[config.mk]
export PLATFORM = ihp-sg13g2
export DESIGN_NAME = lfsr_step_ctrl_flat
export DESIGN_NICKNAME = d
export VERILOG_FILES = /design/src/rtl/lfsr_pkg.sv /design/src/rtl/lfsr_step_ctrl_if.sv /design/src/rtl/lfsr_step_ctrl_core.sv /design/src/rtl/lfsr_step_ctrl.sv /design/src/flat_wrapper.sv
export SDC_FILE = /design/constraint.sdc
export NUM_CORES = 1
export LEC_CHECK = 0
export ABC_AREA = 0
export BUFFER_PORTS_ARGS = -buffer_cell sg13g2_buf_2
export CAP_MARGIN = 20
export CORE_MARGIN = 24
export CORE_UTILIZATION = 50
export DETAILED_ROUTE_END_ITERATION = 16
export GPL_TIMING_DRIVEN = 0
export PLACE_DENSITY = 0.71
export SYNTH_ARGS = -nofsm -noshare
export SYNTH_HDL_FRONTEND = slang
export SYNTH_SLANG_ARGS = --single-unit
[constraint.sdc]
create_clock -name clk -period 2.5 [get_ports clk]
set_clock_uncertainty 0.15 [all_clocks]
set_input_delay 0.5 -clock clk [delete_from_list [all_inputs] [get_ports clk]]
set_output_delay 0.5 -clock clk [all_outputs]
set_load 0.005 [all_outputs]
[src/rtl/lfsr_pkg.sv]
// Shared types, constants and the feedback function for the 5-bit Fibonacci LFSR
// (taps x^5 + x^3 + 1, maximal length 31).
package lfsr_pkg;

  typedef logic [4:0] lfsr_t;

  typedef enum logic [1:0] {
    IDLE  = 2'd0,
    RUN   = 2'd1,
    PAUSE = 2'd2
  } ctrl_state_t;

  localparam lfsr_t LFSR_RESET  = 5'b00001;
  localparam int    LFSR_PERIOD = 31;

  // New bit q[0]^q[2] enters at the MSB while the register shifts right.
  function automatic lfsr_t lfsr_next(input lfsr_t cur);
    return {cur[0] ^ cur[2], cur[4:1]};
  endfunction

endpackage

[src/rtl/lfsr_step_ctrl_if.sv]
// Valid/ready output channel from the LFSR controller to the downstream
// consumer (modulation/sample stage). master = producer, slave = consumer.
interface lfsr_step_ctrl_if;
  import lfsr_pkg::*;

  lfsr_t q;
  logic  q_valid;
  logic  q_ready;

  modport master (
    output q,
    output q_valid,
    input  q_ready
  );

  modport slave (
    input  q,
    input  q_valid,
    output q_ready
  );

endinterface

[src/rtl/lfsr_step_ctrl_core.sv]
// lfsr_core: the 5-bit LFSR state register with parallel load; load has
// priority over a step.
module lfsr_core
  import lfsr_pkg::*;
#(
  parameter lfsr_t RESET_STATE = LFSR_RESET
) (
  input  logic  clk,
  input  logic  reset,
  input  logic  en,
  input  logic  load,
  input  lfsr_t load_val,
  output lfsr_t q
);

  lfsr_t q_q;

  // NOTE: sequential state is only ever updated with <= so every register
  // samples pre-edge values regardless of block ordering.
  always_ff @(posedge clk or posedge reset) begin
    if (reset) begin
      q_q <= RESET_STATE;
    end else if (load) begin
      q_q <= load_val;
    end else if (en) begin
      q_q <= lfsr_next(q_q);
    end
  end

  assign q = q_q;

endmodule

[src/rtl/lfsr_step_ctrl.sv]
// LFSR sequencing controller: run/pause FSM, tick divider, valid/ready output,
// period and overrun flags. Define LFSR_LOCKUP_RECOVER_EN to reject a zero seed.
module lfsr_step_ctrl
  import lfsr_pkg::*;
#(
  parameter int unsigned TICK_DIV    = 25_000_000,
  parameter int unsigned DIV_W       = $clog2(TICK_DIV),
  parameter lfsr_t       RESET_STATE = LFSR_RESET
) (
  input  logic                    clk,
  input  logic                    reset,
  input  logic                    start,
  input  logic                    stop,
  input  logic                    seed_load,
  input  lfsr_t                   seed,
  lfsr_step_ctrl_if.master        q_if,
  output logic                    period_done,
  output logic                    overrun,
  output logic                    busy
);

  localparam logic [DIV_W-1:0] DIV_LAST = DIV_W'(TICK_DIV - 1);

  ctrl_state_t      state_q;
  logic             busy_q;
  logic [DIV_W-1:0] div_q, div_d;
  logic             q_valid_q, q_valid_d;
  logic             pending_q, pending_d;
  logic             overrun_q, overrun_d;
  logic             period_done_q, period_done_d;
  lfsr_t            seed_reg_q, seed_reg_d;

  lfsr_t q;
  lfsr_t next_q;
  lfsr_t seed_eff;
  lfsr_t load_val;
  logic  seed_err;
  logic  lock_fix;
  logic  core_load;
  logic  tick;
  logic  accept;
  logic  step;
  logic  stall;

  lfsr_core #(
    .RESET_STATE (RESET_STATE)
  ) u_core (
    .clk      (clk),
    .reset    (reset),
    .en       (step),
    .load     (core_load),
    .load_val (load_val),
    .q        (q)
  );

  // NOTE: every signal assigned here gets a value on every path, so no
  // latches are inferred.
  always_comb begin
    tick   = (state_q == RUN) && (div_q == DIV_LAST);
    accept = q_valid_q && q_if.q_ready;
    // seed_load overrides everything, including a pending or due step.
    step   = !seed_load && (tick || pending_q) && (!q_valid_q || q_if.q_ready);
    stall  = !seed_load && tick && q_valid_q && !q_if.q_ready;

`ifdef LFSR_LOCKUP_RECOVER_EN
    seed_err = (seed == '0);
    seed_eff = seed_err ? RESET_STATE : seed;
    lock_fix = step && (q == '0);
    next_q   = (q == '0) ? RESET_STATE : lfsr_next(q);
`else
    seed_err = 1'b0;
    seed_eff = seed;
    lock_fix = 1'b0;
    next_q   = lfsr_next(q);
`endif

    core_load = seed_load || lock_fix;
    load_val  = seed_load ? seed_eff : RESET_STATE;

    seed_reg_d    = seed_load ? seed_eff : seed_reg_q;
    period_done_d = step && (next_q == seed_reg_q);

    q_valid_d = q_valid_q;
    if (seed_load)   q_valid_d = 1'b0;
    else if (step)   q_valid_d = 1'b1;
    else if (accept) q_valid_d = 1'b0;

    // step and stall are mutually exclusive (ready vs. !ready).
    pending_d = pending_q;
    if (seed_load || step)     pending_d = 1'b0;
    else if (stall)            pending_d = 1'b1;

    overrun_d = overrun_q;
    if (seed_load)                  overrun_d = seed_err;
    else if (stall && pending_q)    overrun_d = 1'b1;

    div_d = div_q;
    if (seed_load) begin
      div_d = '0;
    end else begin
      unique case (state_q)
        IDLE:    div_d = '0;
        RUN:     div_d = tick ? '0 : div_q + DIV_W'(1);
        PAUSE:   div_d = div_q;
        default: div_d = '0;
      endcase
    end
  end

  always_ff @(posedge clk or posedge reset) begin
    if (reset) begin
      state_q <= IDLE;
      busy_q  <= 1'b0;
    end else if (seed_load) begin
      state_q <= IDLE;
      busy_q  <= 1'b0;
    end else begin
      // stop outranks start in every state.
      unique case (state_q)
        IDLE: if (start && !stop) begin
          state_q <= RUN;
          busy_q  <= 1'b1;
        end
        RUN: if (stop) begin
          state_q <= PAUSE;
          busy_q  <= 1'b0;
        end
        PAUSE: if (start && !stop) begin
          state_q <= RUN;
          busy_q  <= 1'b1;
        end
        default: begin
          state_q <= IDLE;
          busy_q  <= 1'b0;
        end
      endcase
    end
  end

  always_ff @(posedge clk or posedge reset) begin
    if (reset) begin
      div_q         <= '0;
      q_valid_q     <= 1'b0;
      pending_q     <= 1'b0;
      overrun_q     <= 1'b0;
      period_done_q <= 1'b0;
      seed_reg_q    <= RESET_STATE;
    end else begin
      div_q         <= div_d;
      q_valid_q     <= q_valid_d;
      pending_q     <= pending_d;
      overrun_q     <= overrun_d;
      period_done_q <= period_done_d;
      seed_reg_q    <= seed_reg_d;
    end
  end

  assign q_if.q       = q;
  assign q_if.q_valid = q_valid_q;
  assign period_done  = period_done_q;
  assign overrun      = overrun_q;
  assign busy         = busy_q;

endmodule

[src/flat_wrapper.sv]
// flat-port wrapper written by rule: the top's interface ports become plain ports
module lfsr_step_ctrl_flat import lfsr_pkg::*;
#(
  parameter int unsigned TICK_DIV    = 25_000_000,
  parameter int unsigned DIV_W       = $clog2(TICK_DIV),
  parameter lfsr_t       RESET_STATE = LFSR_RESET
)
  (clk, reset, start, stop, seed_load, seed, period_done, overrun, busy, q_if_q, q_if_q_valid, q_if_q_ready);
  lfsr_step_ctrl_if q_if_i ();
  input  logic clk;
  input  logic reset;
  input  logic start;
  input  logic stop;
  input  logic seed_load;
  input  lfsr_t seed;
  output logic period_done;
  output logic overrun;
  output logic busy;
  output wire logic [$bits(q_if_i.q)-1:0] q_if_q;
  output wire logic [$bits(q_if_i.q_valid)-1:0] q_if_q_valid;
  input wire logic [$bits(q_if_i.q_ready)-1:0] q_if_q_ready;
  assign q_if_q = q_if_i.q;
  assign q_if_q_valid = q_if_i.q_valid;
  assign q_if_i.q_ready = q_if_q_ready;
  lfsr_step_ctrl #(.TICK_DIV(TICK_DIV), .DIV_W(DIV_W), .RESET_STATE(RESET_STATE)) u_core (.clk(clk), .reset(reset), .start(start), .stop(stop), .seed_load(seed_load), .seed(seed), .q_if(q_if_i), .period_done(period_done), .overrun(overrun), .busy(busy));
endmodule
==> key figures, run 1 <==
Logic synthesis
  – Cell Area, Synth: 3960 um^2
  – Synthesis-stage register bit count: around 40
  – Area share of the largest cell type after synthesis: 50.7%
  – Synth Instances: approximately 240
  – Compound-cell area share of the yosys netlist: between 10% and 20%
  – Netlist cell types: 29
  – Sequential-to-total area share from yosys stat: about half
  – Syn_nets: approximately 250
  – Largest family of logic cells by synthesized area: simple AND/OR/NAND/NOR gates
  – Largest area contributor in the netlist: dfrbpq_1
  – Xor/xnor cell area share of the yosys netlist: 3.30%
  – Yosys warns: 1
  – Simple-Gate Fraction of Synth Area: 22.5%
  – Syn_area_per_cell: 16.7 um^2
  – Largest cells by area after synthesis: dfrbpq_1 (51%), o21ai_1 (6.4%), a21o_1 (5.1%), nand2_1 (3.3%), nor3_1 (3.0%)
  – Proportion of synthesized area in mux cells: 2.75%

Timing
  – Slew @ Worst Pin: ~0.34 ns
  – Max Fclk: 548 MHz
  – Slew Limit Headroom: around 87%
  – Final number of hold-violating endpoints: 0
  – Minimum clock period after layout: 1.83 ns
  – Max-fanout violation count: 0
  – Max-slew violations: 0
  – Final period util: approximately 73%
  – RSZ-0062 raised after global routing: false
  – Final setup fails: 0
  – Fin Setup TNS: 0 ns

Finish
  – Area grow syn2layout: 11.9%
  – Ant. Diodes: 0
  – Area of the multi-input gates: between 1500 and 2000 um^2
  – Share of cells above drive strength 1: around an eighth
  – Layout Nets: 296
  – Finished Layout Cells: 290
  – Register area: 2010 um^2
  – Fillers: about 400

Setup path
  – Worst Setup End Kind: register
  – Critical-path maximum fanout: 8
  – WP data required: 2.47 ns
  – Critical path's slowest cell: dfrbpq_1
  – Slowest stage delay, CP: 0.25 ns
  – Path type of the worst setup path: register to register
  – FF-to-FF End: u_core.div_q[22]
  – Worst-case reg-to-reg path depth: 9
  – Arrival @ worst endpoint: 1.79 ns
  – R2R Setup Slk: 0.67 ns
  – CP startpoint kind: register
  – Critical R2R Launch: u_core.div_q[0]
  – Worst-path cell chain: nand4_1 -> nor2_2 -> and4_1 -> buf_8 -> nand2b_1 -> buf_4 -> buf_1 -> o21ai_1 -> a21o_1

Floorplanning
  – Total die area: 18800 um^2
  – DIE WIDTH: 137 um
  – N_taps: 0
  – Row count: 22
  – Starting Density: 53.6%
  – Die height: between 100 and 150 um
  – I/O pins: 20
  – Core box area: 7380 um^2

Clocking
  – Clock H-tree levels: 3
  – Cts repair resizes: 0
  – Hold_buf cts: 0
  – Cts bufs inserted: 9
  – Root Driver: buf_4
  – Sink Count: 41
  – Clock Latency Late Sink: 0.23 ns
  – Maximum root-to-sink buffer count: 2
  – Clock-pin slew on the worst setup and hold paths: ~0.04 ns
  – TritonCTS clock tree: built
  – Post-CTS Setup Inserts: 0

Drt
  – Routed wire length on Metal4: 144 um
  – DRC viols: 0
  – Uppermost layer routed: Metal4
  – Vias per inst: 6.29
  – Metal3 wire length: 3.04 mm
  – First-pass DRT Iterations: 4
  – DR vias: 1824
  – Final ANT Viol Nets: 0
  – Iter 0 DRT Violations: 83
  – Length of routed wiring on Metal2: 3.94 mm
  – WL final: roughly 7.1 mm
  – Drt wl/cell: approximately 25 um

GRT
  – Initial antenna violation count: 0
  – First-pass GRT wire length: 11.6 mm
  – Vias in the first global route: 1874
  – Total Routing Usage GR: between 5 and 6%
  – Pin count of the biggest net entering global routing: 9
  – Grt total ovfl: 0

Power and ir drop
  – Pwr per Cell Area: between 200 and 300 nW/um^2
  – Pleak: 0.200 uW
  – Worst vdd ir: 1.87 mV

Place
  – Placed Cells: 274
  – I/O Buffers: 19
  – DP HPWL: 5.25 mm
  – RD Place Congestion: ~0.47

Hold path
  – Hold endpoint: u_core.overrun
  – Worst hold path class: register to register
  – Hold Crit Start: u_core.overrun
  – Worst Hold Path Cells: 2

Run status
  – Status: complete, no violations

Run
  – Max Cap Violations: 0
layer usage:
layer / GRT usage, % / vias up
Metal1: - / 973
Metal5: 0 / -
Metal4: 0.0236 / 0
Metal2: 13.6 / 812
Metal3: 8.31 / 39
layout by cell type, fill, tap and decap left out, types with 5 or more instances in the layout:
cell type  netlist  routed
a21o_1          16      16
nand4_1          7       7
nor2b_1          5       5
nor3_1          13      13
o21ai_1         28      28
a21oi_1          8       8
buf_2            0      19
xor2_1           5       5
nor4_1           8       8
nand2b_1         9       9
dfrbpq_1        41      41
mux2_1           6       6
nand3_1          9       9
buf_4            2      11
buf_1            7      25
and2_1           5       5
inv_1           15      22
nand2_1         18      18
nor2_1          13      13
area by class of cell:
cell class              instances  share of cell area (%)
clock inverters                 7                   0.860
multi-input cells             171                    39.8
flip-flops and latches         41                    45.3
repair buffers                 37                    6.84
plain buffers                  10                    2.33
inverters                      15                    1.84
clock buffers                   9                    2.95
per-stage QoR:
step	instance area [um^2]	power (uW)	utilization (%)	setup slack (ns)	hold WS, ns
global route	4430	1320	60.0	0.537	0.160
floorplan	3960	959	-	0.928	0.128
detailed placement	4260	988	57.7	0.560	0.133
CTS	4430	1280	60.0	0.664	0.146
finish	4430	1270	60.0	0.674	0.142
global placement	4130	982	55.9	0.583	0.132
registers in the layout, indices dropped and copies added, names as in the netlist:
| name | count |
|---|---|
| u_core.state_q | 2 |
| u_core.overrun | 1 |
| u_core.seed_reg_q | 5 |
| u_core.u_core.q | 5 |
| u_core.q_if.q_valid | 1 |
| u_core.div_q | 25 |
| u_core.period_done | 1 |
| u_core.pending_q | 1 |
synthesized netlist by cell type:
master    instances
and3_1            1
nor2_2            1
nor3_1           13
nor2b_1           5
nor4_2            1
nand4_1           7
nand2b_1          9
buf_4             2
dfrbpq_1         41
a22oi_1           3
xor2_1            5
nand3b_1          1
or4_1             1
nor2_1           13
a21o_1           16
buf_1             7
xnor2_1           4
and4_1            4
and2_1            5
buf_8             1
nand3_1           9
a21oi_1           8
o21ai_1          28
mux2_1            6
nand2_1          18
a21oi_2           1
a221oi_1          4
nor4_1            8
inv_1            15
worst max path at each step:
stage,startpoint,end,slack [ns],cells past startpoint
floorplan,reset,u_core.div_q[0],0.93,1
global placement,reset,u_core.div_q[2],0.58,2
detailed placement,seed_load,u_core.div_q[19],0.56,8
CTS,u_core.div_q[0],u_core.div_q[22],0.66,9
global route,u_core.div_q[8],u_core.div_q[22],0.54,8
finish,u_core.div_q[0],u_core.div_q[22],0.67,9
critical path: cells and delay by family (launching register included):
| kind | cells | cell delay [ns] |
|---|---|---|
| compound gates | 2 | 0.22 |
| buf+inv | 3 | 0.37 |
| flops | 1 | 0.25 |
| simple gates | 4 | 0.71 |
report_power, final:
part           internal, uW  total [uW]  switching (uW)
sequential              898         908            10.2
clock                   141         296             155
combinational          31.9        68.4            36.4
total                  1070        1270             202
kinds of logic after synthesis:
logic type | count (synthesis)
xor gates and xnor gates | 9
AOI/OAI and AO/OA | 60
and+or+nand+nor | 96
DFF | 41
buffers and inverters | 25
muxes | 6
(Power assumes the default switching activity.)
==> run 2, diff against run 1 <==
==> constraint.sdc (replaced) <==
create_clock -name clk -period 1.75 [get_ports clk]
set_clock_uncertainty 0.15 [all_clocks]
set_input_delay 0.35 -clock clk [delete_from_list [all_inputs] [get_ports clk]]
set_output_delay 0.35 -clock clk [all_outputs]
set_load 0.005 [all_outputs]
==> key figures, run 2 (synthesis gave the netlist of run 1 again) <==
Power and ir drop
  – Pwr per Cell Area: 401 nW/um^2 (was 287 nW/um^2)
  – Pleak: 0.196 uW (was 0.200 uW)
  – Worst vdd ir: 5.46 mV (was 1.87 mV)

Hold path
  – Worst hold path class: primary input to register (was register to register)

Setup path
  – Worst Setup End Kind: register (unchanged)
  – Arrival @ worst endpoint: 1.66 ns (was 1.79 ns)
  – Path type of the worst setup path: register to register (unchanged)
  – Worst-path cell chain: nand4_1 -> nor2_2 -> and4_1 -> buf_8 -> nand2b_1 -> buf_4 -> buf_4 -> o21ai_1 -> a21o_1 (was nand4_1 -> nor2_2 -> and4_1 -> buf_8 -> nand2b_1 -> buf_4 -> buf_1 -> o21ai_1 -> a21o_1)
  – Delay-heaviest family, CP: simple AND/OR/NAND/NOR gates (unchanged)
  – Slowest stage delay, CP: 0.23 ns (was 0.25 ns)
  – Critical-path maximum fanout: 8 (unchanged)
  – Buf+Inv Stages, Crit Path: 3 (unchanged)
  – WP data required: 1.72 ns (was 2.47 ns)
  – Critical path's slowest cell: dfrbpq_1 (unchanged)
  – Worst path most repeated cell: buf_4
  – CP startpoint kind: register (unchanged)

Clocking
  – Clock H-tree levels: 3 (unchanged)
  – Hold_buf cts: 0 (unchanged)
  – TritonCTS clock tree: built (unchanged)
  – Cts bufs inserted: 9 (unchanged)
  – Clock-pin slew on the worst setup and hold paths: 0.04 ns (about the same)
  – Clock Latency Late Sink: 0.23 ns (about the same)
  – Sink Count: 41 (unchanged)
  – Maximum root-to-sink buffer count: 2 (unchanged)
  – Root Driver: buf_4 (unchanged)

Finish
  – Layout Nets: 305 (was 296)
  – Ant. Diodes: 0 (unchanged)
  – Reg with most FFs: u_core.div_q (unchanged)
  – Area grow syn2layout: 14.5% (was 11.9%)
  – Register area: 2020 um^2 (was 2010 um^2)
  – Commonest non-fill, non-tap cell in the layout: dfrbpq_1 (unchanged)
  – Most frequent cells in the layout: dfrbpq_1 (35), buf_1 (30), o21ai_1 (28), inv_1 (22), buf_2 (22) (was dfrbpq_1 (41), o21ai_1 (28), buf_1 (25), inv_1 (22), buf_2 (19))
  – Area of the multi-input gates: 1780 um^2 (was 1770 um^2)
  – Fillers: 402 (was 409)
  – Largest register FFs: 25 (unchanged)
  – Share of cells above drive strength 1: 15.4% (was 11.7%)

Floorplanning
  – N_taps: 0 (unchanged)
  – Core box area: 7380 um^2 (unchanged)
  – DIE WIDTH: 137 um (unchanged)
  – Total die area: 18800 um^2 (unchanged)
  – I/O pins: 20 (unchanged)
  – Die height: 137 um (unchanged)
  – Starting Density: 53.6% (unchanged)
  – Row count: 22 (unchanged)

Timing
  – Minimum clock period after layout: 1.69 ns (was 1.83 ns)
  – Final setup fails: 0 (unchanged)
  – Max-slew violations: 0 (unchanged)
  – Fin Setup TNS: 0 ns (unchanged)
  – Slew Limit Headroom: 87.4% (was 86.6%)
  – Max-fanout violation count: 0 (unchanged)
  – Final period util: 96.8% (was 73.1%)
  – Final number of hold-violating endpoints: 0 (unchanged)
  – RSZ-0062 raised after global routing: true (was false)
  – Hold WS: 0.104 ns (was 0.142 ns)
  – Slew @ Worst Pin: 0.315 ns (was 0.337 ns)
  – Max Fclk: 590 MHz (was 548 MHz)

Drt
  – DR vias: 1858 (was 1824)
  – Iter 0 DRT Violations: 107 (was 83)
  – Vias per inst: 6.21 (was 6.29)
  – DRC viols: 0 (unchanged)
  – First-pass DRT Iterations: 4 (unchanged)
  – Drt wl/cell: 24.3 um (was 24.5 um)
  – WL final: 7.28 mm (was 7.12 mm)
  – Final ANT Viol Nets: 0 (unchanged)

Run
  – Max Cap Violations: 0 (unchanged)

Place
  – I/O Buffers: 19 (unchanged)
  – RD Place Congestion: 0.467 (unchanged)
  – DP HPWL: 5.25 mm (unchanged)

GRT
  – Pin count of the biggest net entering global routing: 9 (unchanged)
  – Grt total ovfl: 0 (unchanged)
  – Initial antenna violation count: 0 (unchanged)
  – Total Routing Usage GR: 5.36% (was 5.33%)
  – First-pass GRT wire length: 11.6 mm (about the same)
  – Vias in the first global route: 1886 (was 1874)

Run status
  – Status: complete, no violations (unchanged)
-- run 2: cell count changes in the layout (fill, tap and decap cells not counted), sizes merged --
cell	delta
buf	+9
-- run 2: worst paths after layout --
kind	from	endpoint	slack, ns	depth (start not counted)
max in group asynchronous	reset	u_core.div_q[18]	0.55	5
min reg2reg	u_core.overrun	u_core.overrun	0.14	2
min in group asynchronous	reset	u_core.div_q[23]	0.32	3
max	u_core.div_q[2]	u_core.div_q[22]	0.06	9
max reg2reg	u_core.div_q[2]	u_core.div_q[22]	0.06	9
min	stop	u_core.state_q[0]	0.10	2
-- run 2: cell type report --
class / instances / area share, %
timing repair buffer: 46 / 8.40
inverter: 15 / 1.80
sequential: 41 / 44.5
clock inverter: 7 / 0.840
multi-input combinational: 171 / 39.3
clock buffer: 9 / 2.88
buffer: 10 / 2.28
-- run 2: through the flow --
step	utilization, %	setup WS [ns]	power, uW	area, um^2	cells
2_1_floorplan	-	0.275	1370	3960	237
3_3_place_gp	55.9	-0.0173	1400	4130	256
3_5_place_dp	57.7	-0.0718	1410	4260	274
4_1_cts	60.3	0.00479	1830	4460	293
5_1_grt	61.4	-0.0209	1890	4530	299
6_report	61.4	0.0555	1820	4530	299
-- run 2: where the power goes --
part | switching, uW | total, uW | internal (uW)
combinational | 52.2 | 98.5 | 46.2
sequential | 14.6 | 1300 | 1280
clock | 221 | 422 | 201
total | 288 | 1820 | 1530
-- run 2: timing repair --
action                                  4_1_cts  5_1_grt
resized for setup                             1       11
pin swaps                                     2        7
endpoints found under the hold margin         0        0
endpoints found under the setup margin        6       11
setup buffers                                 3        6
-- run 2: routing by layer --
metal | routed length (um) | GRT usage (%) | vias to the layer above
Metal1 | - | - | 988
Metal2 | 4070 | 13.7 | 832
Metal3 | 3070 | 8.33 | 38
Metal4 | 133 | 0.0236 | 0
Metal5 | 0 | 0 | -
==> run 3, diff against run 2 <==
--- a/config.mk
+++ b/config.mk
@@ -5,7 +5,7 @@
 export SDC_FILE = /design/constraint.sdc
 export NUM_CORES = 1
 export LEC_CHECK = 0
-export ABC_AREA = 0
+export ABC_AREA = 1
 export BUFFER_PORTS_ARGS = -buffer_cell sg13g2_buf_2
 export CAP_MARGIN = 20
 export CORE_MARGIN = 24
@@ -13,6 +13,7 @@
 export DETAILED_ROUTE_END_ITERATION = 16
 export GPL_TIMING_DRIVEN = 0
 export PLACE_DENSITY = 0.71
+export RECOVER_POWER = 25
 export SYNTH_ARGS = -nofsm -noshare
 export SYNTH_HDL_FRONTEND = slang
 export SYNTH_SLANG_ARGS = --single-unit
==> key figures, run 3 <==
GRT
  – Total Routing Usage GR: 5.38% (was 5.36%)
  – Initial antenna violation count: 0 (unchanged)
  – Vias in the first global route: 1802 (was 1886)
  – Metal3 global-route usage: 8.07% (was 8.33%)
  – First-pass GRT wire length: 10.8 mm (was 11.6 mm)
  – Busiest grt layer: Metal2 (unchanged)
  – Metal4 Use GR: 0.156% (was 0.0236%)
  – Grt Metal2 use: 14.0% (was 13.7%)
  – Grt total ovfl: 0 (unchanged)
  – Pin count of the biggest net entering global routing: 9 (unchanged)

Hold path
  – Worst hold path class: primary input to register (unchanged)

Logic synthesis
  – Count leader, synth: nand2_1 (was dfrbpq_1)
  – Cell Area, Synth: 3730 um^2 (was 3960 um^2)
  – Netlist cell types: 22 (was 29)
  – Largest area contributor in the netlist: dfrbpq_1 (unchanged)
  – Post-synth top cells: nand2_1 (46), inv_1 (45), dfrbpq_1 (41) (was dfrbpq_1 (41), o21ai_1 (28), nand2_1 (18))
  – Area share of the largest cell type after synthesis: 53.8% (was 50.7%)
  – Syn_area_per_cell: 14.7 um^2 (was 16.7 um^2)
  – Largest cells by area after synthesis: dfrbpq_1 (54%), nand2_1 (8.9%), inv_1 (6.6%), nand3_1 (6.6%), o21ai_1 (6.3%) (was dfrbpq_1 (51%), o21ai_1 (6.4%), a21o_1 (5.1%), nand2_1 (3.3%), nor3_1 (3.0%))
  – Synthesis-stage register bit count: 41 (unchanged)
  – Syn_nets: 264 (was 248)
  – Yosys warns: 1 (unchanged)
  – Synth Instances: 253 (was 237)
  – Ys flop type: dfrbpq_1 (unchanged)
  – Sequential-to-total area share from yosys stat: 53.8% (was 50.7%)

Clocking
  – Root Driver: buf_4 (unchanged)
  – Clock-pin slew on the worst setup and hold paths: 0.04 ns (about the same)
  – TritonCTS clock tree: built (unchanged)
  – Sink Count: 41 (unchanged)
  – Clock H-tree levels: 3 (unchanged)
  – Clock Latency Late Sink: 0.23 ns (about the same)
  – Cts bufs inserted: 9 (unchanged)
  – Maximum root-to-sink buffer count: 2 (unchanged)

Setup path
  – Buf+Inv Stages, Crit Path: 7 (was 3)
  – Worst-path cell chain: buf_1 -> nor2_1 -> inv_1 -> nor2_1 -> buf_2 -> inv_1 -> buf_1 -> buf_1 -> buf_1 -> o21ai_1 (was nand4_1 -> nor2_2 -> and4_1 -> buf_8 -> nand2b_1 -> buf_4 -> buf_4 -> o21ai_1 -> a21o_1)
  – Path type of the worst setup path: primary input to register (was register to register)
  – Delay-heaviest family, CP: buffers and inverters (was simple AND/OR/NAND/NOR gates)
  – CP startpoint kind: primary input (was register)
  – Worst path most repeated cell: buf_1 (was buf_4)
  – Arrival @ worst endpoint: 1.64 ns (was 1.66 ns)
  – Critical-path maximum fanout: 8 (unchanged)
  – Worst Setup End Kind: register (unchanged)
  – Slowest stage delay, CP: 0.18 ns (was 0.23 ns)
  – WP data required: 1.70 ns (was 1.72 ns)
  – Critical path's slowest cell: buf_2 (was dfrbpq_1)

Power and ir drop
  – Worst vdd ir: 2.82 mV (was 5.46 mV)
  – Tot Pwr: 1910 uW (was 1820 uW)
  – Pleak: 0.196 uW (about the same)
  – Pwr per Cell Area: 445 nW/um^2 (was 401 nW/um^2)

Timing
  – Final setup fails: 0 (unchanged)
  – Minimum clock period after layout: 1.69 ns (about the same)
  – Final period util: 96.3% (was 96.8%)
  – Max Fclk: 593 MHz (was 590 MHz)
  – RSZ-0062 raised after global routing: true (unchanged)
  – Setup ws final: 0.0648 ns (was 0.0555 ns)
  – Slew @ Worst Pin: 0.227 ns (was 0.315 ns)
  – Final number of hold-violating endpoints: 0 (unchanged)
  – Slew Limit Headroom: 90.9% (was 87.4%)
  – Max-slew violations: 0 (unchanged)
  – Max-fanout violation count: 0 (unchanged)

Floorplanning
  – DIE WIDTH: 134 um (was 137 um)
  – Row count: 22 (unchanged)
  – Core box area: 7150 um^2 (was 7380 um^2)
  – N_taps: 0 (unchanged)
  – Total die area: 18100 um^2 (was 18800 um^2)
  – Die height: 134 um (was 137 um)
  – Starting Density: 52.2% (was 53.6%)
  – I/O pins: 20 (unchanged)

Finish
  – Ant. Diodes: 0 (unchanged)
  – Commonest non-fill, non-tap cell in the layout: inv_1 (was dfrbpq_1)
  – Finished Layout Cells: 311 (was 299)
  – Largest register FFs: 25 (unchanged)
  – Most frequent cells in the layout: inv_1 (51), nand2_1 (40), dfrbpq_1 (38), nand3_1 (27), o21ai_1 (26) (was dfrbpq_1 (35), buf_1 (30), o21ai_1 (28), inv_1 (22), buf_2 (22))
  – Area grow syn2layout: 15.0% (was 14.5%)
  – Share of cells above drive strength 1: 15.1% (was 15.4%)
  – Layout Nets: 317 (was 305)
  – Reg with most FFs: u_core.div_q (unchanged)
  – Fin util: 60.1% (was 61.4%)

Drt
  – WL final: 6.60 mm (was 7.28 mm)
  – Drt wl/cell: 21.2 um (was 24.3 um)
  – Length of routed wiring on Metal2: 3.53 mm (was 4.07 mm)
  – First-pass DRT Iterations: 4 (unchanged)
  – DR vias: 1833 (was 1858)
  – Metal3 wire length: 2.93 mm (was 3.07 mm)
  – Vias per inst: 5.89 (was 6.21)
  – DRC viols: 0 (unchanged)
  – Final ANT Viol Nets: 0 (unchanged)
  – Iter 0 DRT Violations: 105 (was 107)
  – Routed wire length on Metal4: 146 um (was 133 um)

Place
  – I/O Buffers: 19 (unchanged)
  – Placed Cells: 285 (was 274)
  – RD Place Congestion: 0.496 (was 0.467)
  – Pre-CTS WS: -0.203 ns (was -0.0718 ns)
  – DP HPWL: 4.90 mm (was 5.25 mm)

Run status
  – Status: complete, no violations (unchanged)

Run
  – Max Cap Violations: 0 (unchanged)
run 3: power breakdown:
part | switching [uW] | total (uW) | internal, uW
Clock | 227 | 428 | 201
Sequential | 17.4 | 1320 | 1310
Combinational | 100 | 157 | 56.6
Total | 344 | 1910 | 1560
run 3: area by class of cell:
| class | count | area, um^2 |
|---|---|---|
| clock inverter | 7 | 38.1 |
| inverter | 46 | 254 |
| buffer | 3 | 21.8 |
| timing repair buffer | 42 | 343 |
| clock buffer | 9 | 131 |
| multi-input combinational | 163 | 1490 |
| fill | 391 | 2850 |
| sequential | 41 | 2010 |
run 3: path summary, 6_finish.rpt:
check | slack (ns) | cells after the start | from | endpoint
worst max-delay path | 0.06 | 10 | seed_load | u_core.div_q[17]
worst min-delay path | 0.14 | 3 | seed[1] | u_core.seed_reg_q[1]
worst max register to register | 0.08 | 11 | u_core.div_q[2] | u_core.div_q[23]
worst min register to register | 0.16 | 2 | u_core.seed_reg_q[1] | u_core.seed_reg_q[1]
max in group asynchronous | 0.66 | 5 | reset | u_core.seed_reg_q[1]
min in group asynchronous | 0.33 | 3 | reset | u_core.div_q[16]
run 3: worst min-delay path: cells and delay by family:
| kind | cells | cell delay [ns] |
|---|---|---|
| AOI/OAI and AO/OA | 1 | 0.04 |
| buffers and inverters | 1 | 0.06 |
| and+or+nand+nor | 1 | 0.04 |
run 3: what timing repair did:
action / CTS / global route
setup buffers: 3 / 7
pin swaps: 2 / 9
cloned: 0 / 0
setup endpoints to repair: 3 / 15
hold buffers: 0 / 0
gates resized for setup: 0 / 15
run 3: kinds of logic after synthesis:
group / synth area share (%)
and+or+nand+nor: 25.6
buffers and inverters: 7.34
AOI/OAI and AO/OA: 10.4
DFF: 53.8
xor gates and xnor gates: 2.33
muxes: 0.486
run 3: routing by layer:
metal	share of wire, %	up-vias
Metal3	44	37
Metal2	53	826
Metal5	0	-
Metal1	-	970
Metal4	2.2	0
run 3: stage by stage:
step	hold WS [ns]	cell area (um^2)	TNS [ns]
after global routing	0.120	4290	-0.229
after detailed placement	0.147	4000	-1.64
after global placement	0.135	3900	-2.43
after floorplan	0.125	3730	0
final	0.142	4290	0
after CTS	0.137	4190	0
